This design was run with modified .lib files in place of the original ASAP7 PDK's. Gate delays, capacitances and power were changed (see the excerpt below), so these are not the results of the original ASAP7. The PDK's .lef, .gds and wire RC files are unchanged.

**src/rtl/vsm_pkg.sv**
```systemverilog
// Shared constants and helpers for the VSM input FIFO port.
package vsm_pkg;

  localparam int VSM_DATA_W   = 4;
  localparam int VSM_IN_DEPTH = 4;

  // Occupancy must reach DEPTH itself, hence one bit more than the pointer.
  function automatic int vsm_cnt_w(input int depth);
    return $clog2(depth) + 1;
  endfunction

endpackage

```
**src/rtl/vsm_in_fifo_port_if.sv**
```systemverilog
// Producer/CPU-side signal bundle of the VSM input FIFO port.
interface vsm_in_fifo_port_if
  import vsm_pkg::*;
#(
  parameter int WIDTH = VSM_DATA_W,
  parameter int DEPTH = VSM_IN_DEPTH
);

  localparam int CW = vsm_cnt_w(DEPTH);

  logic [WIDTH-1:0] DataIn;
  logic             LoadIn;
  logic             ReadEn;
  logic             ClearIn;
  logic [WIDTH-1:0] BusOut;
  logic             BusOe;
  logic             FullOut;
  logic             EmptyOut;
  logic [CW-1:0]    CountOut;
  logic             OverflowOut;
  logic             UnderflowOut;

  modport master (
    output DataIn, LoadIn, ReadEn, ClearIn,
    input  BusOut, BusOe, FullOut, EmptyOut, CountOut, OverflowOut, UnderflowOut
  );

  modport slave (
    input  DataIn, LoadIn, ReadEn, ClearIn,
    output BusOut, BusOe, FullOut, EmptyOut, CountOut, OverflowOut, UnderflowOut
  );

endinterface

```
**src/rtl/vsm_fifo_mem.sv**
```systemverilog
// DEPTH x WIDTH register array: synchronous write, asynchronous read.
module vsm_fifo_mem
  import vsm_pkg::*;
#(
  parameter int WIDTH = VSM_DATA_W,
  parameter int DEPTH = VSM_IN_DEPTH,
  localparam int AW   = $clog2(DEPTH)
) (
  input  logic             clk,
  input  logic             wr_en_i,
  input  logic [AW-1:0]    wr_addr_i,
  input  logic [WIDTH-1:0] wr_data_i,
  input  logic [AW-1:0]    rd_addr_i,
  output logic [WIDTH-1:0] rd_data_o
);

  logic [WIDTH-1:0] mem_q [DEPTH];

  // NOTE: storage has no reset; the bus register only ever loads a word on a
  // valid pop, so an unwritten entry can never reach the outputs.
  always_ff @(posedge clk) begin
    if (wr_en_i) mem_q[wr_addr_i] <= wr_data_i;
  end

  assign rd_data_o = mem_q[rd_addr_i];

endmodule

```
**src/rtl/vsm_in_fifo_port.sv**
```systemverilog
// Input FIFO port: producer pushes, CPU pops onto a registered, gated bus.
module vsm_in_fifo_port
  import vsm_pkg::*;
#(
  parameter int WIDTH = VSM_DATA_W,
  parameter int DEPTH = VSM_IN_DEPTH
) (
  input  logic               Clk,
  input  logic               ResetN,
  vsm_in_fifo_port_if.slave  bus
);

  localparam int AW = $clog2(DEPTH);
  localparam int CW = vsm_cnt_w(DEPTH);

  logic [AW-1:0]    wr_ptr_q, wr_ptr_d, rd_ptr_q, rd_ptr_d;
  logic [CW-1:0]    count_q, count_d;
  logic             full_q, full_d, empty_q, empty_d;
  logic             ovf_q, ovf_d, udf_q, udf_d;
  logic             oe_q, oe_d;
  logic [WIDTH-1:0] bus_q, bus_d;
  logic [WIDTH-1:0] rd_data;
  logic             push, pop, wr_en;

  // A pop frees a slot in the same cycle, so a full FIFO still accepts a push.
  assign pop   = bus.ReadEn && !empty_q;
  assign push  = bus.LoadIn && (!full_q || pop);
  assign wr_en = push && !bus.ClearIn;

  vsm_fifo_mem #(.WIDTH(WIDTH), .DEPTH(DEPTH)) u_mem (
    .clk       (Clk),
    .wr_en_i   (wr_en),
    .wr_addr_i (wr_ptr_q),
    .wr_data_i (bus.DataIn),
    .rd_addr_i (rd_ptr_q),
    .rd_data_o (rd_data)
  );

  // NOTE: every next-state signal gets a default first so no latch is inferred.
  always_comb begin
    wr_ptr_d = wr_ptr_q;
    rd_ptr_d = rd_ptr_q;
    count_d  = count_q;
    ovf_d    = ovf_q;
    udf_d    = udf_q;
    oe_d     = 1'b0;
    bus_d    = '0;
    if (bus.ClearIn) begin
      wr_ptr_d = '0;
      rd_ptr_d = '0;
      count_d  = '0;
      ovf_d    = 1'b0;
      udf_d    = 1'b0;
    end else begin
      if (push) wr_ptr_d = wr_ptr_q + AW'(1);
      if (pop) begin
        rd_ptr_d = rd_ptr_q + AW'(1);
        oe_d     = 1'b1;
        bus_d    = rd_data;
      end
      if (push && !pop)      count_d = count_q + CW'(1);
      else if (pop && !push) count_d = count_q - CW'(1);
      if (bus.LoadIn && !push)    ovf_d = 1'b1;
      if (bus.ReadEn && empty_q)  udf_d = 1'b1;
    end
    full_d  = (count_d == CW'(DEPTH));
    empty_d = (count_d == '0);
  end

  // NOTE: state registers use non-blocking assignments so all update together.
  always_ff @(posedge Clk or negedge ResetN) begin
    if (!ResetN) begin
      wr_ptr_q <= '0;
      rd_ptr_q <= '0;
      count_q  <= '0;
      full_q   <= 1'b0;
      empty_q  <= 1'b1;
      ovf_q    <= 1'b0;
      udf_q    <= 1'b0;
      oe_q     <= 1'b0;
      bus_q    <= '0;
    end else begin
      wr_ptr_q <= wr_ptr_d;
      rd_ptr_q <= rd_ptr_d;
      count_q  <= count_d;
      full_q   <= full_d;
      empty_q  <= empty_d;
      ovf_q    <= ovf_d;
      udf_q    <= udf_d;
      oe_q     <= oe_d;
      bus_q    <= bus_d;
    end
  end

  assign bus.BusOut       = bus_q;
  assign bus.BusOe        = oe_q;
  assign bus.FullOut      = full_q;
  assign bus.EmptyOut     = empty_q;
  assign bus.CountOut     = count_q;
  assign bus.OverflowOut  = ovf_q;
  assign bus.UnderflowOut = udf_q;

endmodule

```
**src/flat_wrapper.sv**
```systemverilog
// flat-port wrapper written by rule: the top's interface ports become plain ports
module vsm_in_fifo_port_flat import vsm_pkg::*;
#(
  parameter int WIDTH = VSM_DATA_W,
  parameter int DEPTH = VSM_IN_DEPTH
)
  (Clk, ResetN, bus_DataIn, bus_LoadIn, bus_ReadEn, bus_ClearIn, bus_BusOut, bus_BusOe, bus_FullOut, bus_EmptyOut, bus_CountOut, bus_OverflowOut, bus_UnderflowOut);
  vsm_in_fifo_port_if #(.WIDTH(WIDTH), .DEPTH(DEPTH)) bus_i ();
  input  logic Clk;
  input  logic ResetN;
  input wire logic [$bits(bus_i.DataIn)-1:0] bus_DataIn;
  input wire logic [$bits(bus_i.LoadIn)-1:0] bus_LoadIn;
  input wire logic [$bits(bus_i.ReadEn)-1:0] bus_ReadEn;
  input wire logic [$bits(bus_i.ClearIn)-1:0] bus_ClearIn;
  output wire logic [$bits(bus_i.BusOut)-1:0] bus_BusOut;
  output wire logic [$bits(bus_i.BusOe)-1:0] bus_BusOe;
  output wire logic [$bits(bus_i.FullOut)-1:0] bus_FullOut;
  output wire logic [$bits(bus_i.EmptyOut)-1:0] bus_EmptyOut;
  output wire logic [$bits(bus_i.CountOut)-1:0] bus_CountOut;
  output wire logic [$bits(bus_i.OverflowOut)-1:0] bus_OverflowOut;
  output wire logic [$bits(bus_i.UnderflowOut)-1:0] bus_UnderflowOut;
  assign bus_i.DataIn = bus_DataIn;
  assign bus_i.LoadIn = bus_LoadIn;
  assign bus_i.ReadEn = bus_ReadEn;
  assign bus_i.ClearIn = bus_ClearIn;
  assign bus_BusOut = bus_i.BusOut;
  assign bus_BusOe = bus_i.BusOe;
  assign bus_FullOut = bus_i.FullOut;
  assign bus_EmptyOut = bus_i.EmptyOut;
  assign bus_CountOut = bus_i.CountOut;
  assign bus_OverflowOut = bus_i.OverflowOut;
  assign bus_UnderflowOut = bus_i.UnderflowOut;
  vsm_in_fifo_port #(.WIDTH(WIDTH), .DEPTH(DEPTH)) u_core (.Clk(Clk), .ResetN(ResetN), .bus(bus_i));
endmodule
```
**config.mk**
```make
export PLATFORM = asap7
export DESIGN_NAME = vsm_in_fifo_port_flat
export DESIGN_NICKNAME = d
export VERILOG_FILES = /design/src/rtl/vsm_pkg.sv /design/src/rtl/vsm_in_fifo_port_if.sv /design/src/rtl/vsm_fifo_mem.sv /design/src/rtl/vsm_in_fifo_port.sv /design/src/flat_wrapper.sv
export SDC_FILE = /design/constraint.sdc
export NUM_CORES = 1
export LEC_CHECK = 0
export ABC_AREA = 1
export BC_NLDM_LIB_FILES = /design/modified/asap7sc7p5t_AO_RVT_FF_nldm_211120.lib /design/modified/asap7sc7p5t_INVBUF_RVT_FF_nldm_220122.lib /design/modified/asap7sc7p5t_OA_RVT_FF_nldm_211120.lib /design/modified/asap7sc7p5t_SIMPLE_RVT_FF_nldm_211120.lib /design/modified/asap7sc7p5t_SEQ_RVT_FF_nldm_220123.lib
export BUFFER_PORTS_ARGS = -buffer_cell BUFx2_ASAP7_75t_R
export CORE_ASPECT_RATIO = 0.9
export CORE_MARGIN = 1
export CORE_UTILIZATION = 35
export CORNER = BC
export DETAILED_ROUTE_END_ITERATION = 7
export GPL_TIMING_DRIVEN = 0
export PLACE_DENSITY = 0.53
export SYNTH_ARGS = -nofsm -noshare
export SYNTH_HDL_FRONTEND = slang
export SYNTH_HIERARCHICAL = 1
export SYNTH_MINIMUM_KEEP_SIZE = 0
export SYNTH_SLANG_ARGS = --single-unit
```
**constraint.sdc**
```tcl
# times in ps, capacitances in fF
create_clock -name Clk -period 210 [get_ports Clk]
set_input_delay 21 -clock Clk [delete_from_list [all_inputs] [get_ports Clk]]
set_output_delay 21 -clock Clk [all_outputs]
set_load 1 [all_outputs]
```
**asap7_excerpts/config.mk**
```make
# Some lines of asap7/config.mk
# A value set with ?= is a default, which the design's own settings replace.
export DONT_USE_CELLS          = *x1p*_ASAP7* *xp*_ASAP7*
export DONT_USE_CELLS          += SDF* ICG*
export MIN_ROUTING_LAYER       ?= M2
export MIN_CLK_ROUTING_LAYER   ?= M4
export MAX_ROUTING_LAYER       ?= M7
```
**asap7_excerpts/tech.lef**
```lef
# Some lines of asap7/lef/asap7_tech_1x_201209.lef
LAYER M1
  TYPE ROUTING ;
  DIRECTION VERTICAL ;
  PITCH 0.036 ;
  WIDTH 0.018 ;
END M1
LAYER M2
  TYPE ROUTING ;
  DIRECTION HORIZONTAL ;
  WIDTH 0.018 ;
  PITCH 0.045 0.036 ;
END M2
LAYER M3
  TYPE ROUTING ;
  DIRECTION VERTICAL ;
  PITCH 0.036 ;
  WIDTH 0.018 ;
END M3
LAYER M4
  TYPE ROUTING ;
  DIRECTION HORIZONTAL ;
  PITCH 0.048 ;
  WIDTH 0.024 ;
END M4
LAYER M5
  TYPE ROUTING ;
  DIRECTION VERTICAL ;
  PITCH 0.048 ;
  WIDTH 0.024 ;
END M5
LAYER M6
  TYPE ROUTING ;
  DIRECTION HORIZONTAL ;
  PITCH 0.064 ;
  WIDTH 0.032 ;
END M6
LAYER M7
  TYPE ROUTING ;
  DIRECTION VERTICAL ;
  PITCH 0.064 ;
  WIDTH 0.032 ;
  TYPE ROUTING ;
  DIRECTION VERTICAL ;
END M7
# Some lines of asap7/lef/asap7sc7p5t_28_R_1x_220121a.lef
SITE asap7sc7p5t
  CLASS CORE ;
  SIZE 0.054 BY 0.270 ;
END asap7sc7p5t
```
**asap7_excerpts/setRC.tcl**
```tcl
# Some lines of asap7/setRC.tcl
# kohm/um and fF/um, for estimates until the routed wires are extracted.
set_layer_rc -layer M2 -resistance 4.62311E-02 -capacitance 1.84542E-01
set_layer_rc -layer M3 -resistance 3.63251E-02 -capacitance 1.53955E-01
set_layer_rc -layer M4 -resistance 2.03083E-02 -capacitance 1.89434E-01
set_layer_rc -layer M5 -resistance 1.93005E-02 -capacitance 1.71593E-01
set_layer_rc -layer M6 -resistance 1.18619E-02 -capacitance 1.76146E-01
set_layer_rc -layer M7 -resistance 1.25311E-02 -capacitance 1.47030E-01
set_wire_rc -signal -resistance 3.23151E-02 -capacitance 1.73323E-01
set_wire_rc -clock -resistance 5.13971E-02 -capacitance 1.44549E-01
```
**asap7_excerpts/modified/cells.lib**
```liberty
/* modified .lib: these are not the original PDK's values */
/* Excerpt of the modified library that the flow read. Cells: for some kinds of gate, the type with
   the most total area after synthesis (run 1). Some cells of the worst setup path after layout (run
   1) are included. Delay tables are given for some arcs of that path, cut to the rows and columns
   near its slews and loads. Of an arc's conditions, only those that set its delay on the path are
   kept. The other tables are samples, cut to their first index points. Units and nominal
   conditions, the same in each file, are given once. Other cells, attributes and tables are
   omitted. */
/* /design/modified/asap7sc7p5t_AO_RVT_FF_nldm_211120.lib (modified) */
library (asap7sc7p5t_AO_RVT_FF_nldm_211120) {
  delay_model : table_lookup;
  capacitive_load_unit (1,ff);
  leakage_power_unit : "1pW";
  time_unit : "1ps";
  voltage_unit : "1V";
  nom_voltage : 0.77;
  lu_table_template (delay_template_7x7_x1) {
    variable_1 : input_net_transition;
    variable_2 : total_output_net_capacitance;
  }
  cell (AOI21x1_ASAP7_75t_R) {
    area : 0.11664;
    leakage_power () {
      value : 105.838;
    }
    pin (Y) {
      direction : output;
      function : "(!A1 * !B) + (!A2 * !B)";
      max_capacitance : 23.04;
      timing () {
        related_pin : "B";
        timing_sense : negative_unate;
        timing_type : combinational;
        when : "(A1 * !A2)";
        cell_rise (delay_template_7x7_x1) {
          index_1 ("10, 20, 40, 80");
          index_2 ("0.72, 1.44, 2.88, 5.76");
          values ( \
            "12.3911, 15.0188, 20.1375, 30.243", \
            "15.6787, 18.9809, 24.4981, 34.6491", \
            "20.0741, 24.4146, 31.6419, 43.3864", \
            "26.0697, 31.5475, 40.9812, 56.5211" \
          );
        }
      }
    }
    pin (A1) {
      direction : input;
      capacitance : 0.979434;
    }
    pin (A2) {
      direction : input;
      capacitance : 0.860918;
    }
    pin (B) {
      direction : input;
      capacitance : 0.98088;
    }
  }
}
/* /design/modified/asap7sc7p5t_INVBUF_RVT_FF_nldm_220122.lib (modified) */
library (asap7sc7p5t_INVBUF_RVT_FF_nldm_211120) {
  lu_table_template (delay_template_7x7_x1) {
    variable_1 : input_net_transition;
    variable_2 : total_output_net_capacitance;
  }
  power_lut_template (power_template_7x7_x1) {
    variable_1 : input_transition_time;
    variable_2 : total_output_net_capacitance;
  }
  cell (BUFx6f_ASAP7_75t_R) {
    area : 0.1458;
    leakage_power () {
      value : 190.479;
    }
    pin (Y) {
      direction : output;
      function : "A";
      max_capacitance : 184.32;
      timing () {
        related_pin : "A";
        timing_sense : positive_unate;
        timing_type : combinational;
        cell_rise (delay_template_7x7_x1) {
          index_1 ("5, 10, 20");
          index_2 ("2.88, 5.76, 11.52");
          values ( \
            "14.6453, 16.8706, 20.7187", \
            "16.7093, 18.9233, 22.7381", \
            "20.0304, 22.2701, 26.1014" \
          );
        }
      }
    }
    pin (A) {
      direction : input;
      capacitance : 1.21318;
    }
  }
  cell (INVx1_ASAP7_75t_R) {
    area : 0.04374;
    leakage_power () {
      value : 39.4656;
    }
    pin (Y) {
      direction : output;
      function : "!A";
      max_capacitance : 46.08;
      internal_power () {
        related_pin : "A";
        rise_power (power_template_7x7_x1) {
          index_1 ("5, 10");
          index_2 ("0.72, 1.44");
          values ( \
            "0.162359, 0.167214", \
            "0.156323, 0.159246" \
          );
        }
      }
    }
    pin (A) {
      direction : input;
      capacitance : 0.752088;
    }
  }
  cell (INVx4_ASAP7_75t_R) {
    area : 0.08748;
    pin (Y) {
      direction : output;
      function : "!A";
      max_capacitance : 184.32;
      timing () {
        related_pin : "A";
        timing_sense : negative_unate;
        timing_type : combinational;
        cell_fall (delay_template_7x7_x1) {
          index_1 ("20, 40, 80");
          index_2 ("2.88, 5.76");
          values ( \
            "6.13189, 8.55217", \
            "7.67244, 10.942", \
            "9.49242, 13.8072" \
          );
        }
      }
    }
    pin (A) {
      direction : input;
      capacitance : 2.85263;
    }
  }
}
/* /design/modified/asap7sc7p5t_OA_RVT_FF_nldm_211120.lib (modified) */
library (asap7sc7p5t_OA_RVT_FF_nldm_211120) {
  lu_table_template (delay_template_7x7_x1) {
    variable_1 : input_net_transition;
    variable_2 : total_output_net_capacitance;
  }
  power_lut_template (power_template_7x7_x1) {
    variable_1 : input_transition_time;
    variable_2 : total_output_net_capacitance;
  }
  cell (OAI21x1_ASAP7_75t_R) {
    area : 0.11664;
    leakage_power () {
      value : 108.058;
    }
    pin (Y) {
      direction : output;
      function : "(!A1 * !A2) + (!B)";
      max_capacitance : 46.08;
      timing () {
        related_pin : "A2";
        timing_sense : negative_unate;
        timing_type : combinational;
        cell_fall (delay_template_7x7_x1) {
          index_1 ("20, 40, 80");
          index_2 ("0.72, 1.44");
          values ( \
            "7.69632, 9.34186", \
            "9.35493, 11.3877", \
            "11.2978, 13.9086" \
          );
        }
      }
      internal_power () {
        related_pin : "B";
        when : "(!A1 * A2)";
        rise_power (power_template_7x7_x1) {
          index_1 ("5, 10");
          index_2 ("0.72, 1.44");
          values ( \
            "0.479714, 0.48899", \
            "0.468601, 0.474198" \
          );
        }
      }
    }
    pin (A1) {
      direction : input;
      capacitance : 1.06572;
    }
    pin (A2) {
      direction : input;
      capacitance : 0.927871;
    }
    pin (B) {
      direction : input;
      capacitance : 1.18585;
    }
  }
}
/* /design/modified/asap7sc7p5t_SIMPLE_RVT_FF_nldm_211120.lib (modified) */
library (asap7sc7p5t_SIMPLE_RVT_FF_nldm_250407) {
  lu_table_template (delay_template_7x7) {
    variable_1 : input_net_transition;
    variable_2 : total_output_net_capacitance;
  }
  cell (AND2x2_ASAP7_75t_R) {
    area : 0.08748;
    cell_leakage_power : 98.7007;
    leakage_power () {
      value : 98.7007;
    }
    pin (Y) {
      direction : output;
      function : "(A * B)";
      max_capacitance : 92.16;
      timing () {
        related_pin : "A";
        timing_sense : positive_unate;
        timing_type : combinational;
        cell_fall (delay_template_7x7) {
          index_1 ("20, 40");
          index_2 ("2.88, 5.76");
          values ( \
            "28.0328, 32.9146", \
            "34.847, 39.8351" \
          );
        }
      }
    }
    pin (A) {
      direction : input;
      capacitance : 0.605114;
    }
    pin (B) {
      direction : input;
      capacitance : 0.617402;
    }
  }
  cell (NAND2x1_ASAP7_75t_R) {
    area : 0.08748;
    cell_leakage_power : 86.1669;
    leakage_power () {
      value : 86.1669;
    }
    pin (Y) {
      direction : output;
      function : "(!A) + (!B)";
      max_capacitance : 46.08;
    }
    pin (A) {
      direction : input;
      capacitance : 1.18688;
    }
    pin (B) {
      direction : input;
      capacitance : 1.1886;
    }
  }
  cell (NAND2x2_ASAP7_75t_R) {
    area : 0.1458;
    pin (Y) {
      direction : output;
      function : "(!A) + (!B)";
      max_capacitance : 92.16;
      timing () {
        related_pin : "A";
        timing_sense : negative_unate;
        timing_type : combinational;
        cell_rise (delay_template_7x7) {
          index_1 ("20, 40, 80");
          index_2 ("11.52, 23.04");
          values ( \
            "26.515, 41.8539", \
            "33.517, 48.88", \
            "44.9362, 62.9085" \
          );
        }
      }
    }
    pin (A) {
      direction : input;
      capacitance : 2.309;
    }
    pin (B) {
      direction : input;
      capacitance : 2.44394;
    }
  }
  cell (NOR2x1_ASAP7_75t_R) {
    area : 0.08748;
    cell_leakage_power : 58.7173;
    leakage_power () {
      value : 58.7173;
    }
    pin (Y) {
      direction : output;
      function : "(!A * !B)";
      max_capacitance : 46.08;
      timing () {
        related_pin : "B";
        timing_sense : negative_unate;
        timing_type : combinational;
        cell_fall (delay_template_7x7) {
          index_1 ("10, 20, 40");
          index_2 ("1.44, 2.88");
          values ( \
            "10.0703, 13.9629", \
            "12.6834, 17.3274", \
            "16.1138, 22.2082" \
          );
        }
      }
    }
    pin (A) {
      direction : input;
      capacitance : 1.06765;
    }
    pin (B) {
      direction : input;
      capacitance : 1.08211;
    }
  }
  cell (TIEHIx1_ASAP7_75t_R) {
    area : 0.04374;
    cell_leakage_power : 0.769713;
    leakage_power () {
      value : 0.769713;
    }
    pin (H) {
      direction : output;
      function : "1";
    }
  }
  cell (XOR2x2_ASAP7_75t_R) {
    area : 0.16038;
    cell_leakage_power : 165.606;
    leakage_power () {
      value : 165.606;
    }
    pin (Y) {
      direction : output;
      function : "(A * !B) + (!A * B)";
      max_capacitance : 92.16;
      timing () {
        related_pin : "A";
        timing_sense : non_unate;
        timing_type : combinational;
        cell_rise (delay_template_7x7) {
          index_1 ("5, 10, 20");
          index_2 ("1.44, 2.88, 5.76");
          values ( \
            "22.7668, 25.3148, 29.6522", \
            "24.2129, 26.765, 31.1016", \
            "26.7281, 29.2823, 33.6216" \
          );
        }
      }
    }
    pin (A) {
      direction : input;
      capacitance : 0.746869;
    }
    pin (B) {
      direction : input;
      capacitance : 0.811305;
    }
  }
}
/* /design/modified/asap7sc7p5t_SEQ_RVT_FF_nldm_220123.lib (modified) */
library (asap7sc7p5t_SEQ_RVT_FF_nldm_220123) {
  lu_table_template (delay_template_7x7) {
    variable_1 : input_net_transition;
    variable_2 : total_output_net_capacitance;
  }
  power_lut_template (passive_power_template_7x1) {
    variable_1 : input_transition_time;
  }
  cell (DFFASRHQNx1_ASAP7_75t_R) {
    area : 0.37908;
    leakage_power () {
      value : 223.085;
    }
    pin (QN) {
      direction : output;
      function : "IQN";
      max_capacitance : 46.08;
      timing () {
        related_pin : "CLK";
        timing_sense : non_unate;
        timing_type : rising_edge;
        cell_fall (delay_template_7x7) {
          index_1 ("20, 40");
          index_2 ("1.44, 2.88, 5.76");
          values ( \
            "37.1623, 42.4123, 50.4059", \
            "40.6042, 45.8465, 53.8466" \
          );
        }
      }
    }
    pin (CLK) {
      direction : input;
      capacitance : 0.372332;
      internal_power () {
        when : "(!D * !RESETN * !SETN * !QN)";
        rise_power (passive_power_template_7x1) {
          index_1 ("5, 10");
          values ( \
            "0.28098, 0.276914" \
          );
        }
      }
    }
    pin (D) {
      direction : input;
      capacitance : 0.461337;
    }
    pin (RESETN) {
      direction : input;
      capacitance : 0.594153;
    }
    pin (SETN) {
      direction : input;
      capacitance : 0.8617;
    }
    ff (IQN,IQNN) {
      clear : "!SETN";
      clocked_on : "CLK";
      next_state : "!D";
      preset : "!RESETN";
    }
  }
}
```
# results with the modified .lib
# == Word level (Yosys, flattened, before mapping) ==
# Memories as Yosys holds them, arrays and structs flattened.
# Cells that the tools add are included.
# W data, S select, Z words.
# totals
regBits,16
ram_bits,16
input_bits,9
output_inout_bits,12
word_cells,50
mem_count,1
# op_classes
add_sub_neg,4
eq_ne,1
muxes,17
reduce_logical,18
# mem_list
memory,depth,word_bits,read_ports,rd_clocked_by_memory_dff,wr,line_no,rtl
u_core.u_mem.mem_q,4,4,1,0,1,vsm_fifo_mem.sv:17,logic [WIDTH-1:0] mem_q [DEPTH];
# ops
op,count
$mux W3,3
$mux W1,8
$mux W2,4
$mux W4,2
$reduce_bool A2 Y1,4
$logic_and A1 B1 Y1,7
$logic_not A1 Y1,5
$add A2 B1 Y2 const B,2
$add A3 B1 Y3 const B,1
$eq A3 B3 Y1 const B,1
$logic_not A3 Y1,1
$sub A3 B1 Y3 const B,1
$logic_or A1 B1 Y1,1

# == Depth between registers and ports, before layout ==
# Gate-level depths: netlist (run 1).
# logic_depth
ltp_word,10
mapped_depth,9
ltp_nobuf,8

# == By module ==
# The synthesis (run 1) kept the hierarchy.
# by_module_without_submodules
module,instances,cells_each,area_each_um2,seq_area_each_um2
vsm_fifo_mem,1,108,13.209,4.666
vsm_in_fifo_port,1,93,12.845,6.065

# == Worst setup path after synthesis (run 1) ==
# Ideal clock, no wire load.
# synth_path
kind,register -> register
from,register u_core.full_q (netlist: u_core/bus.FullOut)
to,memory u_core/u_mem/mem_q[2][0] (netlist bit)
setup_ps,7.7
t_arrival_ps,167.7
t_required_ps,202.3
slack_ps,34.6
stages_incl_launch_ff,8
path_buffers,0
synth_period_minus_slack_ps,175.4
cell_sequence,DFFASRHQNx1 -> AOI21x1 -> NOR2x1 -> AND2x2 -> NAND2x2 -> INVx4 -> NAND2x2 -> OAI21x1
# synth_between
elab_chain_len,6
# synth_lines
item,line_no,rtl
start: declaration,vsm_in_fifo_port.sv:18,"logic full_q, full_d, empty_q, empty_d;"
start signal: assignment,vsm_in_fifo_port.sv:86,full_q <= full_d;
$logic_not A1 Y1,vsm_in_fifo_port.sv:27,assign push = bus.LoadIn && (!full_q || pop);
$logic_or A1 B1 Y1,vsm_in_fifo_port.sv:27,
$logic_and A1 B1 Y1,vsm_in_fifo_port.sv:27,
$logic_and A1 B1 Y1,vsm_in_fifo_port.sv:28,assign wr_en = push && !bus.ClearIn;
named net u_core.wr_en,vsm_in_fifo_port.sv:23,"logic push, pop, wr_en;"
$mux W1,vsm_fifo_mem.sv:22,if (wr_en_i) mem_q[wr_addr_i] <= wr_data_i;
$mux W1 (not written as such),vsm_fifo_mem.sv:22,
end: declaration,vsm_fifo_mem.sv:17,
# The timed path passes the listed nets, and every way through them passes these cells.

# == Worst setup path in the final report (run 1) ==
# layout_path
from,register u_core.full_q (netlist: u_core/bus.FullOut)
to,memory u_core/u_mem/mem_q[2][1] (netlist bit)
# Same word-level chain as after synthesis.

# == Use of the excerpt's cells after synthesis (run 1) ==
# synth_cell_usage
cell_type,count,total_area_um2
DFFASRHQNx1,16,6.065
OAI21x1,48,5.599
INVx1,50,2.187
NAND2x1,17,1.487
NOR2x1,12,1.050
BUFx6f,4,0.583
NAND2x2,4,0.583
AND2x2,5,0.437
AOI21x1,3,0.350
XOR2x2,2,0.321
INVx4,2,0.175
TIEHIx1,1,0.044
types not in the excerpt (10),37,7.173
total,201,26.054

# == Cell delays on the worst setup path of the routed design (run 1) ==
# Extracted parasitics: loads include the wires, and delays are computed at the effective capacitance, not at the whole load.
# layout_path_start
kind,register -> register
launch_clk_at_ps,46.0
# layout_arcs
cell_type,pins,edges,input_wire_delay_ps,in_slew_ps,load_cap_fF,cell_delay_ps,out_arrival_ps
DFFASRHQNx1,CLK->QN,rise->fall,0.0,23.6,5.20,49.1,95.1
AOI21x1,B->Y,fall->rise,0.3,33.2,2.84,28.9,124.4
NOR2x1,B->Y,rise->fall,0.3,36.9,1.86,17.2,141.9
AND2x2,A->Y,fall->fall,0.1,20.4,4.48,30.7,172.7
NAND2x2,A->Y,fall->rise,0.3,20.3,11.81,25.9,199.0
INVx4,A->Y,rise->fall,2.7,44.2,4.97,10.1,211.8
NAND2x2,B->Y,fall->rise,0.3,14.0,4.54,13.5,225.6
OAI21x1,A2->Y,rise->fall,0.3,24.6,0.50,7.5,233.5
# layout_capture
t_arrival_ps,233.5
t_required_ps,255.9
slack_ps,22.3

# results with the modified .lib
==> summary.txt, run 1 <==
Floorplan
  • Total core area: 73.05 sq um
  • I/O pin total: 21
  • Overall die width: roughly 11 um
  • Rows: 30
  • Die Ht: 10.19 um
  • Die area: around 110 sq um
  • Starting Density: 35.67%

Routing
  • Wire per inst: 1.311 um
  • DR vias/cell: 5.175
  • Drt pass-1 iters: 2
  • Residual DRC count: 0
  • Via count: 1599
  • Initial DRC Count: 12
  • Post-Route WL: 405 um
  • Wl on M2: 200 um
  • M4 wire len: between 20 and 25 um
  • M3 wire length: 168 um
  • Number of nets with antenna violations after routing: 0

Clock tree
  • Root Driver: BUFx2
  • Clk sinks: 32
  • TritonCTS clock tree: built
  • Clock Path Buffers: 2
  • Clock buffer count from CTS: 5
  • Clock latency on the worst-skew pair: 47 ps
  • H-tree Lvls: 2
  • Resized cells post-CTS: 0
  • Reg clk slew, reported paths: roughly 24 ps

STA
  • RSZ-0062 raised after global routing: no
  • FMAX: 5.328 GHz
  • Fin. max-slew vios: 0
  • Setup total negative slack: 0 ps
  • Worst clock skew: 3.061 ps
  • Worst slew margin: 81.75%
  • Fin crit share: 89.38%
  • Finish-stage setup viols: 0
  • Fin crit period: 187.7 ps
  • Worst slew pin tran: 58.39 ps
  • Final hold violation count: 0

Placement
  • PortBufs: 19
  • Routability cong.: 0.5127
  • Dpl cell area: 29.85 sq um
  • Hpwl dp: 321.3 um
  • Placed Cells: 295

Global routing
  • M3 usage: ~8.6%
  • Global-route wire length before repair: 699 um
  • GR Layer Usage M4: just over 2%
  • Largest net degree at the start of global routing: 17
  • Grt M2 use: about an eighth
  • Total track usage: between 5 and 6%
  • Vias in the first global route: 1496
  • Grt peak-use layer: M2
  • Global route overflow: 0

Critical path
  • Worst path arrival time: 234 ps
  • Worst Setup Start Kind: flip-flop
  • Req. time, crit path: 256 ps
  • CP Capture Type: flip-flop
  • Crit Path Max Fanout: 9
  • Critical path class: flip-flop to flip-flop

Logic synthesis
  • Netlist cell types: 22
  • Register bit total from synthesis: 32
  • Synthesized area: 26.05 sq um
  • Synth Instances: approximately 200
  • Synth warn: 34
  • Post-Syn Area per Cell: 0.1296 sq um
  • Sequential-to-total area share from yosys stat: 41.19%

Pwr
  • Power density over the cells: around 23000 nW/um^2
  • Leak: between 15 and 20 nW
  • Total power: 0.7135 mW
  • Max rail drop VDD: 3.519 mV

Layout
  • Layout fillers: about 420
  • Nets: 257
  • FF+latch area: 10.73 sq um
  • Antenna diode count: 0
  • Area of the multi-input gates: 11.98 sq um
  • Area grow syn2layout: 18.36%
  • Post-route insts no fill: 309
  • Share of layout cells above drive strength 1: a little under a quarter
  • Final cell area excluding filler cells: 30.84 sq um

Worst hold path
  • Worst hold path type: primary input to flip-flop

Run status
  • Status: finished, final reports clean

Run
  • MaxCap Viol Count: 0
==> power breakdown <==
| part | switching [mW] | internal (mW) |
|---|---|---|
| sequential | 0.0394 | 0.252 |
| combinational | 0.202 | 0.123 |
| clock | 0.0629 | 0.0344 |
| total | 0.304 | 0.409 |
==> kinds of logic after synthesis <==
family | after synthesis | share of synthesized area [%]
flip-flops | 32 | 41.19
buffers and inverters | 61 | 12.65
AND/OR/NAND/NOR | 46 | 18.07
XOR/XNOR | 2 | 1.231
AO/OA/AOI/OAI | 59 | 26.69
other | 1 | 0.1679
==> critical path: stages, from the launching register on <==
cell	delay, ps
DFFASRHQNx1	49
AOI21x1	29
NOR2x1	17
AND2x2	31
NAND2x2	26
INVx4	10
NAND2x2	13
OAI21x1	8
==> synth_stat cells <==
master / number / area [sq um]
NOR2x2: 3 / 0.4374
BUFx4f: 1 / 0.1166
INVx1: 50 / 2.187
DFFHQNx1: 16 / 4.666
DFFASRHQNx1: 16 / 6.065
INVx2: 4 / 0.2333
TIEHIx1: 1 / 0.04374
AO21x1: 2 / 0.1750
NAND3x2: 1 / 0.2916
NOR2x1: 12 / 1.050
AND3x1: 3 / 0.2624
NAND2x1: 17 / 1.487
INVx4: 2 / 0.1750
XOR2x2: 2 / 0.3208
OAI22x1: 5 / 0.7290
AOI21x1: 3 / 0.3499
NAND3x1: 1 / 0.1604
OA21x2: 1 / 0.1021
NAND2x2: 4 / 0.5832
AND2x2: 5 / 0.4374
BUFx6f: 4 / 0.5832
OAI21x1: 48 / 5.599
==> per-stage QoR <==
stage          utilization [%]  hold WS [ps]  worst slack [ps]
5_1_grt                  42.22         1.031             12.57
3_3_place_gp             40.86         34.38             20.89
4_1_cts                  42.12        0.4765             22.16
6_report                 42.22         1.479             22.30
2_1_floorplan                -       -0.4072             34.64
3_5_place_dp             40.86         34.80             19.86
==> registers in the layout, summed over array words and instances, names as in the netlist <==
| name | count |
|---|---|
| u_core/rd_ptr_q | 2 |
| u_core/bus.EmptyOut | 1 |
| u_core/wr_ptr_q | 2 |
| u_core/bus.BusOut | 4 |
| u_core/bus.FullOut | 1 |
| u_core/bus.BusOe | 1 |
| u_core/bus.OverflowOut | 1 |
| u_core/bus.UnderflowOut | 1 |
| u_core/u_mem/mem_q | 16 |
| u_core/bus.CountOut | 3 |
==> cell usage in the layout, fill, tap and decap left out, types with 3 or more instances in the layout <==
master / instances
DFFHQNx1: 16
OAI21x1: 48
NOR2x1: 12
AND3x1: 3
AOI21x1: 3
INVx1: 51
NOR2x2: 3
NAND2x2: 4
INVx2: 4
NAND2x1: 17
BUFx2: 32
OAI22x1: 5
BUFx6f: 4
TIEHIx1: 16
DFFASRHQNx1: 16
AND2x2: 5
==> final cells by class <==
type                            count  area share [%]
Sequential cell                    32           34.80
Tap cell                           60           5.674
Clock buffer                        7           1.655
Tie cell                           16           2.270
Timing Repair Buffer               25           5.910
Clock inverter                      1          0.1418
Inverter                           56           8.416
Multi-Input combinational cell    107           38.87
Buffer                              5           2.270
==> metal layers <==
layer  vias to the layer above  share of wire (%)
M5                           0                3.7
M4                          19                5.2
M6                           0                  0
M7                           -                  0
M3                          46                 41
M2                         847                 49
M1                         687                  -
==> final timing paths <==
kind / startpoint / to / slack, ps / cells past startpoint
min reg2reg: u_core/u_mem/mem_q[2][1] / u_core/u_mem/mem_q[2][1] / 35 / 3
max reg2reg: u_core/bus.FullOut / u_core/u_mem/mem_q[2][1] / 22 / 7
max: u_core/bus.FullOut / u_core/u_mem/mem_q[2][1] / 22 / 7
min: bus_ClearIn / u_core/bus.BusOe / 1 / 2
max in group asynchronous: ResetN / u_core/bus.EmptyOut / 166 / 3
min in group asynchronous: ResetN / u_core/bus.CountOut[1] / 16 / 3
==> timing repair <==
action	CTS	global route
setup buffers	0	0
hold endpoints to repair	32	2
hold buffers	5	1
No activity file was read; power rests on OpenSTA's default activity.
==> inputs of run 2 (changes only) <==
--- a/config.mk
+++ b/config.mk
@@ -7,7 +7,7 @@
 export LEC_CHECK = 0
 export ABC_AREA = 1
 export BC_NLDM_LIB_FILES = /design/modified/asap7sc7p5t_AO_RVT_FF_nldm_211120.lib /design/modified/asap7sc7p5t_INVBUF_RVT_FF_nldm_220122.lib /design/modified/asap7sc7p5t_OA_RVT_FF_nldm_211120.lib /design/modified/asap7sc7p5t_SIMPLE_RVT_FF_nldm_211120.lib /design/modified/asap7sc7p5t_SEQ_RVT_FF_nldm_220123.lib
-export BUFFER_PORTS_ARGS = -buffer_cell BUFx2_ASAP7_75t_R
+export BUFFER_PORTS_ARGS = -buffer_cell BUFx3_ASAP7_75t_R
 export CORE_ASPECT_RATIO = 0.9
 export CORE_MARGIN = 1
 export CORE_UTILIZATION = 35
@@ -20,3 +20,4 @@
 export SYNTH_HIERARCHICAL = 1
 export SYNTH_MINIMUM_KEEP_SIZE = 0
 export SYNTH_SLANG_ARGS = --single-unit
+export TNS_END_PERCENT = 100
# results with the modified .lib
==> summary.txt, run 2 (synthesis results as in run 1) <==
Run status
  • Status: finished, final reports clean

Routing
  • Wire per inst: 1.313 um (+0.17%)
  • Post-Route WL: 407 um (+0.49%)
  • Residual DRC count: 0 (unchanged)
  • Via count: 1581 (-1.1%)
  • Drt pass-1 iters: 2 (unchanged)
  • Initial DRC Count: 10 (-2)
  • Number of nets with antenna violations after routing: 0 (unchanged)
  • DR vias/cell: 5.100 (-1.4%)

Worst hold path
  • Min-delay src: bus_LoadIn
  • Min-Delay Path Depth: 4 (+2)
  • WHS Endpoint: u_core/wr_ptr_q[0]
  • Worst hold path type: primary input to flip-flop

Clock tree
  • Clock latency on the worst-skew pair: 47 ps (about the same)
  • TritonCTS clock tree: built
  • Clock Path Buffers: 2 (unchanged)
  • Setup Fix Bufs, Post-CTS: 0 (unchanged)
  • Root Driver: BUFx2
  • H-tree Lvls: 2 (unchanged)
  • Reg clk slew, reported paths: 24 ps (about the same)
  • Clk sinks: 32 (unchanged)
  • Clock buffer count from CTS: 5 (unchanged)
  • Resized cells post-CTS: 0 (unchanged)

Global routing
  • Vias in the first global route: 1574 (+5.2%)
  • Total track usage: 5.025% (-0.025 points)
  • Largest net degree at the start of global routing: 17 (unchanged)
  • Global-route wire length before repair: 700 um (+0.14%)
  • Global route overflow: 0 (unchanged)

STA
  • Worst clock skew: 3.105 ps (+0.04403 ps)
  • Worst slew pin tran: 58.41 ps (+0.01675 ps)
  • Fin. max-slew vios: 0 (unchanged)
  • Hold Slack: 7.565 ps (+6.087 ps)
  • FMAX: 5.327 GHz (about the same)
  • Final hold violation count: 0 (unchanged)
  • Worst slew margin: 81.75% (about the same)
  • Fin crit share: 89.39% (about the same)
  • Setup total negative slack: 0 ps (unchanged)
  • RSZ-0062 raised after global routing: no
  • Setup WS post-layout: 22.28 ps (-0.02740 ps)
  • Finish-stage setup viols: 0 (unchanged)
  • Fin crit period: 187.7 ps (+0.02740 ps)

Pwr
  • Leak: 17.17 nW (+3.2%)
  • Power density over the cells: 23760 nW/um^2 (+2.7%)
  • Max rail drop VDD: 4.009 mV (+14%)
  • Total power: 0.7454 mW (+4.5%)

Floorplan
  • Die Ht: 10.19 um (unchanged)
  • Overall die width: 11.09 um (unchanged)
  • Starting Density: 35.67% (unchanged)
  • Die area: 113.0 sq um (unchanged)
  • Total core area: 73.05 sq um (unchanged)
  • Rows: 30 (unchanged)
  • I/O pin total: 21 (unchanged)

Critical path
  • R2R Path End: u_core/u_mem/mem_q[2][1]
  • Slowest stage delay, CP: 49 ps (about the same)
  • Worst Setup Start Kind: flip-flop
  • R2R Path Start: u_core/bus.FullOut
  • Crit-path most repeated cell: NAND2x2
  • Req. time, crit path: 256 ps (about the same)
  • Worst path arrival time: 234 ps (about the same)
  • Worst-path cell chain: AOI21x1 > NOR2x1 > AND2x2 > NAND2x2 > INVx4 > NAND2x2 > OAI21x1
  • Reg-to-reg slack, setup: 22 ps (about the same)
  • Crit Path Max Fanout: 9 (unchanged)
  • CP Capture Type: flip-flop
  • Critical path class: flip-flop to flip-flop
  • Slowest library cell on the worst path: DFFASRHQNx1
  • R2R depth: 7 (unchanged)

Layout
  • Commonest non-fill, non-tap cell in the layout: INVx1
  • Reg with most FFs: u_core/u_mem/mem_q
  • Nets: 258 (+0.39%)
  • Share of layout cells above drive strength 1: 24.40% (+0.71 points)
  • Layout fillers: 400 (-3.6%)
  • Most frequent cells in the layout: INVx1, OAI21x1, BUFx3
  • Max reg flops: 16 (unchanged)
  • Antenna diode count: 0 (unchanged)
  • Area grow syn2layout: 20.43%

Run
  • MaxCap Viol Count: 0 (unchanged)

Placement
  • Worst slack at placement: 20.63 ps (+0.7646 ps)
  • Routability cong.: 0.5119 (-0.16%)
  • Hpwl dp: 329.1 um (+2.4%)
  • PortBufs: 19 (unchanged)
run 2: cell count changes in the layout (fill, tap and decap cells not counted):
cell | before | now
BUFx3 | 0 | 19
BUFx2 | 32 | 14
BUFx12 | 0 | 1
INVx1 | 51 | 50
run 2: how the worst max path moves through the flow:
stage | from | end | cells after the start
finish | u_core/bus.FullOut | u_core/u_mem/mem_q[2][1] | 7
global route | u_core/bus.FullOut | u_core/u_mem/mem_q[3][3] | 7
CTS | u_core/bus.FullOut | u_core/u_mem/mem_q[3][3] | 7
detailed placement | u_core/bus.FullOut | u_core/u_mem/mem_q[2][3] | 7
global placement | u_core/bus.FullOut | u_core/u_mem/mem_q[2][3] | 7
floorplan | u_core/bus.FullOut | u_core/u_mem/mem_q[2][0] | 7
run 2: what timing repair did:
item                       4_1_cts  5_1_grt
hold endpoints to repair        35        0
setup endpoints to repair        0        0
hold buffers                     7        0
run 2: area by class of cell:
| cell class | instances | area, sq um | share of cell area (%) |
|---|---|---|---|
| Buffer | 5 | 0.6998 | 2.230 |
| Inverter | 56 | 2.595 | 8.271 |
| Timing Repair Buffer | 26 | 2.172 | 6.924 |
| Tap cell | 60 | 1.750 | 5.576 |
| Tie cell | 16 | 0.6998 | 2.230 |
| Sequential cell | 32 | 10.73 | 34.20 |
| Clock buffer | 8 | 0.7436 | 2.370 |
| Multi-Input combinational cell | 107 | 11.98 | 38.20 |
run 2: routing by layer:
layer  wire [um]  global-route usage [%]  vias to the layer above
M1             -                       -                      689
M5            16                   1.765                        0
M4            21                   2.146                       18
M2           193                   11.76                      838
M6             0                       0                        0
M7             0                       0                        -
M3           176                   9.027                       36
run 2: critical path, delay by kind of cell (launching register included):
family	cells	cell delay (ps)
and+or+nand+nor	4	87
DFF	1	49
AOI/OAI and AO/OA	2	36
buffers and inverters	1	10
run 2: through the flow:
stage / instance area (sq um) / cells / utilization, %
finish: 31.38 / 310 / 42.95
floorplan: 26.71 / 216 / -
CTS: 31.38 / 310 / 42.95
global placement: 30.12 / 295 / 41.24
detailed placement: 30.12 / 295 / 41.24
global route: 31.38 / 310 / 42.95
run 2: report_power, final:
part | switching [mW] | leakage (nW) | internal [mW]
logic | 0.205 | 11.8 | 0.128
registers | 0.0389 | 4.95 | 0.252
clock network | 0.0639 | 0.389 | 0.0575
==> inputs of run 3 (changes only) <==
--- a/config.mk
+++ b/config.mk
@@ -9,7 +9,6 @@
 export BC_NLDM_LIB_FILES = /design/modified/asap7sc7p5t_AO_RVT_FF_nldm_211120.lib /design/modified/asap7sc7p5t_INVBUF_RVT_FF_nldm_220122.lib /design/modified/asap7sc7p5t_OA_RVT_FF_nldm_211120.lib /design/modified/asap7sc7p5t_SIMPLE_RVT_FF_nldm_211120.lib /design/modified/asap7sc7p5t_SEQ_RVT_FF_nldm_220123.lib
 export BUFFER_PORTS_ARGS = -buffer_cell BUFx3_ASAP7_75t_R
 export CORE_ASPECT_RATIO = 0.9
-export CORE_MARGIN = 1
 export CORE_UTILIZATION = 35
 export CORNER = BC
 export DETAILED_ROUTE_END_ITERATION = 7
==> constraint.sdc (replaced) <==
# times in ps, capacitances in fF
create_clock -name Clk -period 239 [get_ports Clk]
set_input_delay 23.9 -clock Clk [delete_from_list [all_inputs] [get_ports Clk]]
set_output_delay 23.9 -clock Clk [all_outputs]
set_load 1 [all_outputs]
# results with the modified .lib
==> summary.txt, run 3 (synthesis results as in run 1) <==
STA
  • Setup total negative slack: 0 ps (unchanged)
  • FMAX: 5.323 GHz (about the same)
  • Worst slew pin tran: 58.33 ps (-0.07944 ps)
  • Fin. max-slew vios: 0 (unchanged)
  • Final hold violation count: 0 (unchanged)
  • RSZ-0062 raised after global routing: no
  • Worst clock skew: 3.050 ps (-0.05472 ps)
  • Fin crit period: 187.9 ps (+0.1458 ps)
  • Finish-stage setup viols: 0 (unchanged)
  • Fin crit share: 78.61% (-11 points)
  • Worst slew margin: 81.77% (about the same)

Clock tree
  • Clock latency on the worst-skew pair: 47 ps (about the same)
  • TritonCTS clock tree: built
  • Clk sinks: 32 (unchanged)
  • Reg clk slew, reported paths: 24 ps (about the same)
  • Root Driver: BUFx2
  • Setup Fix Bufs, Post-CTS: 0 (unchanged)
  • Clock buffer count from CTS: 5 (unchanged)
  • Hold buffers post-CTS: 8 (+1)
  • Resized cells post-CTS: 0 (unchanged)
  • H-tree Lvls: 2 (unchanged)
  • Clock Path Buffers: 2 (unchanged)

Layout
  • Final core occ: 43.05% (+0.10 points)
  • Share of layout cells above drive strength 1: 24.70% (+0.30 points)
  • Nets: 259 (+0.39%)
  • Area grow syn2layout: 20.71%
  • Commonest non-fill, non-tap cell in the layout: INVx1
  • Antenna diode count: 0 (unchanged)
  • Most frequent cells in the layout: INVx1, OAI21x1, BUFx3
  • Reg with most FFs: u_core/u_mem/mem_q
  • Layout fillers: 399 (-0.25%)
  • Max reg flops: 16 (unchanged)

Placement
  • PortBufs: 19 (unchanged)
  • Hpwl dp: 329.1 um (unchanged)
  • Routability cong.: 0.5119 (unchanged)

Critical path
  • CP Capture Type: flip-flop
  • Critical path class: flip-flop to flip-flop
  • Worst Setup Start Kind: flip-flop
  • R2R Path End: u_core/u_mem/mem_q[2][1]
  • Worst-path cell chain: AOI21x1 > NOR2x1 > AND2x2 > NAND2x2 > INVx4 > NAND2x2 > OAI21x1
  • Setup crit start: u_core/bus.FullOut
  • Family with the most delay on the worst path: simple AND/OR/NAND/NOR gates
  • Worst path arrival time: 234 ps (about the same)
  • Reg-to-reg slack, setup: 51 ps (+29 ps)
  • Slowest library cell on the worst path: DFFASRHQNx1
  • Crit path buffers/inverters: 1 (unchanged)
  • Crit-path most repeated cell: NAND2x2
  • Req. time, crit path: 285 ps (+29 ps)
  • R2R depth: 7 (unchanged)
  • Crit Path Max Fanout: 9 (unchanged)
  • R2R Path Start: u_core/bus.FullOut
  • Slowest stage delay, CP: 49 ps (about the same)

Run
  • MaxCap Viol Count: 0 (unchanged)

Global routing
  • Global route overflow: 0 (unchanged)
  • Largest net degree at the start of global routing: 16 (-1)
  • Global-route wire length before repair: 709 um (+1.3%)
  • Total track usage: 5.108% (+0.083 points)
  • Vias in the first global route: 1581 (+0.44%)

Routing
  • Drt pass-1 iters: 2 (unchanged)
  • Post-Route WL: 415 um (+2.0%)
  • Initial DRC Count: 6 (-4)
  • Residual DRC count: 0 (unchanged)
  • DR vias/cell: 5.145 (+0.88%)
  • Number of nets with antenna violations after routing: 0 (unchanged)
  • Via count: 1600 (+1.2%)
  • Wire per inst: 1.334 um (+1.6%)

Worst hold path
  • Worst hold path type: primary input to async pin

Pwr
  • Leak: 17.20 nW (+0.18%)
  • Max rail drop VDD: 3.520 mV (-12%)
  • Total power: 0.6554 mW (-12%)
  • Power density over the cells: 20840 nW/um^2 (-12%)

Floorplan
  • Rows: 30 (unchanged)
  • Die Ht: 10.19 um (unchanged)
  • Starting Density: 35.67% (unchanged)
  • Total core area: 73.05 sq um (unchanged)
  • Die area: 113.0 sq um (unchanged)
  • I/O pin total: 21 (unchanged)
  • Overall die width: 11.09 um (unchanged)

Run status
  • Status: finished, final reports clean
==> run 3: per-layer routing <==
| metal | wire length, um | track usage, % |
|---|---|---|
| M2 | 199 | 12.18 |
| M3 | 178 | 9.083 |
| M4 | 23 | 2.146 |
| M5 | 14 | 1.688 |
| M6 | 0 | 0 |
| M7 | 0 | 0 |
==> run 3: how the worst max path moves through the flow <==
stage / end / cells past startpoint / slack (ps)
after global routing: u_core/u_mem/mem_q[3][3] / 7 / 43
after global placement: u_core/u_mem/mem_q[2][3] / 7 / 50
after detailed placement: u_core/u_mem/mem_q[2][3] / 7 / 50
after CTS: u_core/u_mem/mem_q[3][3] / 7 / 53
after floorplan: u_core/u_mem/mem_q[2][0] / 7 / 64
final: u_core/u_mem/mem_q[2][1] / 7 / 51
==> run 3: worst min-delay path: cells and delay by family <==
kind,cells,cell delay (ps)
buf+inv,3,46
==> run 3: per-stage QoR <==
| stage | setup WS (ps) | cells | area (sq um) | hold WS (ps) |
|---|---|---|---|---|
| finish | 51.13 | 311 | 31.45 | 3.244 |
| global route | 42.90 | 311 | 31.45 | 1.482 |
| CTS | 52.52 | 311 | 31.45 | 1.294 |
| detailed placement | 49.63 | 295 | 30.12 | 33.87 |
| global placement | 50.09 | 295 | 30.12 | 33.24 |
| floorplan | 63.64 | 216 | 26.71 | 2.493 |
==> run 3: power breakdown <==
group          internal, mW  switching [mW]
clock network        0.0505          0.0562
registers             0.221          0.0341
logic                 0.113           0.180
==> run 3: cell type report <==
| class | count | area, sq um | share of cell area (%) |
|---|---|---|---|
| multi-input combinational | 107 | 11.98 | 38.11 |
| clock buffer | 8 | 0.7436 | 2.364 |
| buffer | 5 | 0.6998 | 2.225 |
| tap | 60 | 1.750 | 5.563 |
| tie | 16 | 0.6998 | 2.225 |
| inverter | 56 | 2.595 | 8.252 |
| sequential | 32 | 10.73 | 34.12 |
| timing repair buffer | 27 | 2.245 | 7.140 |
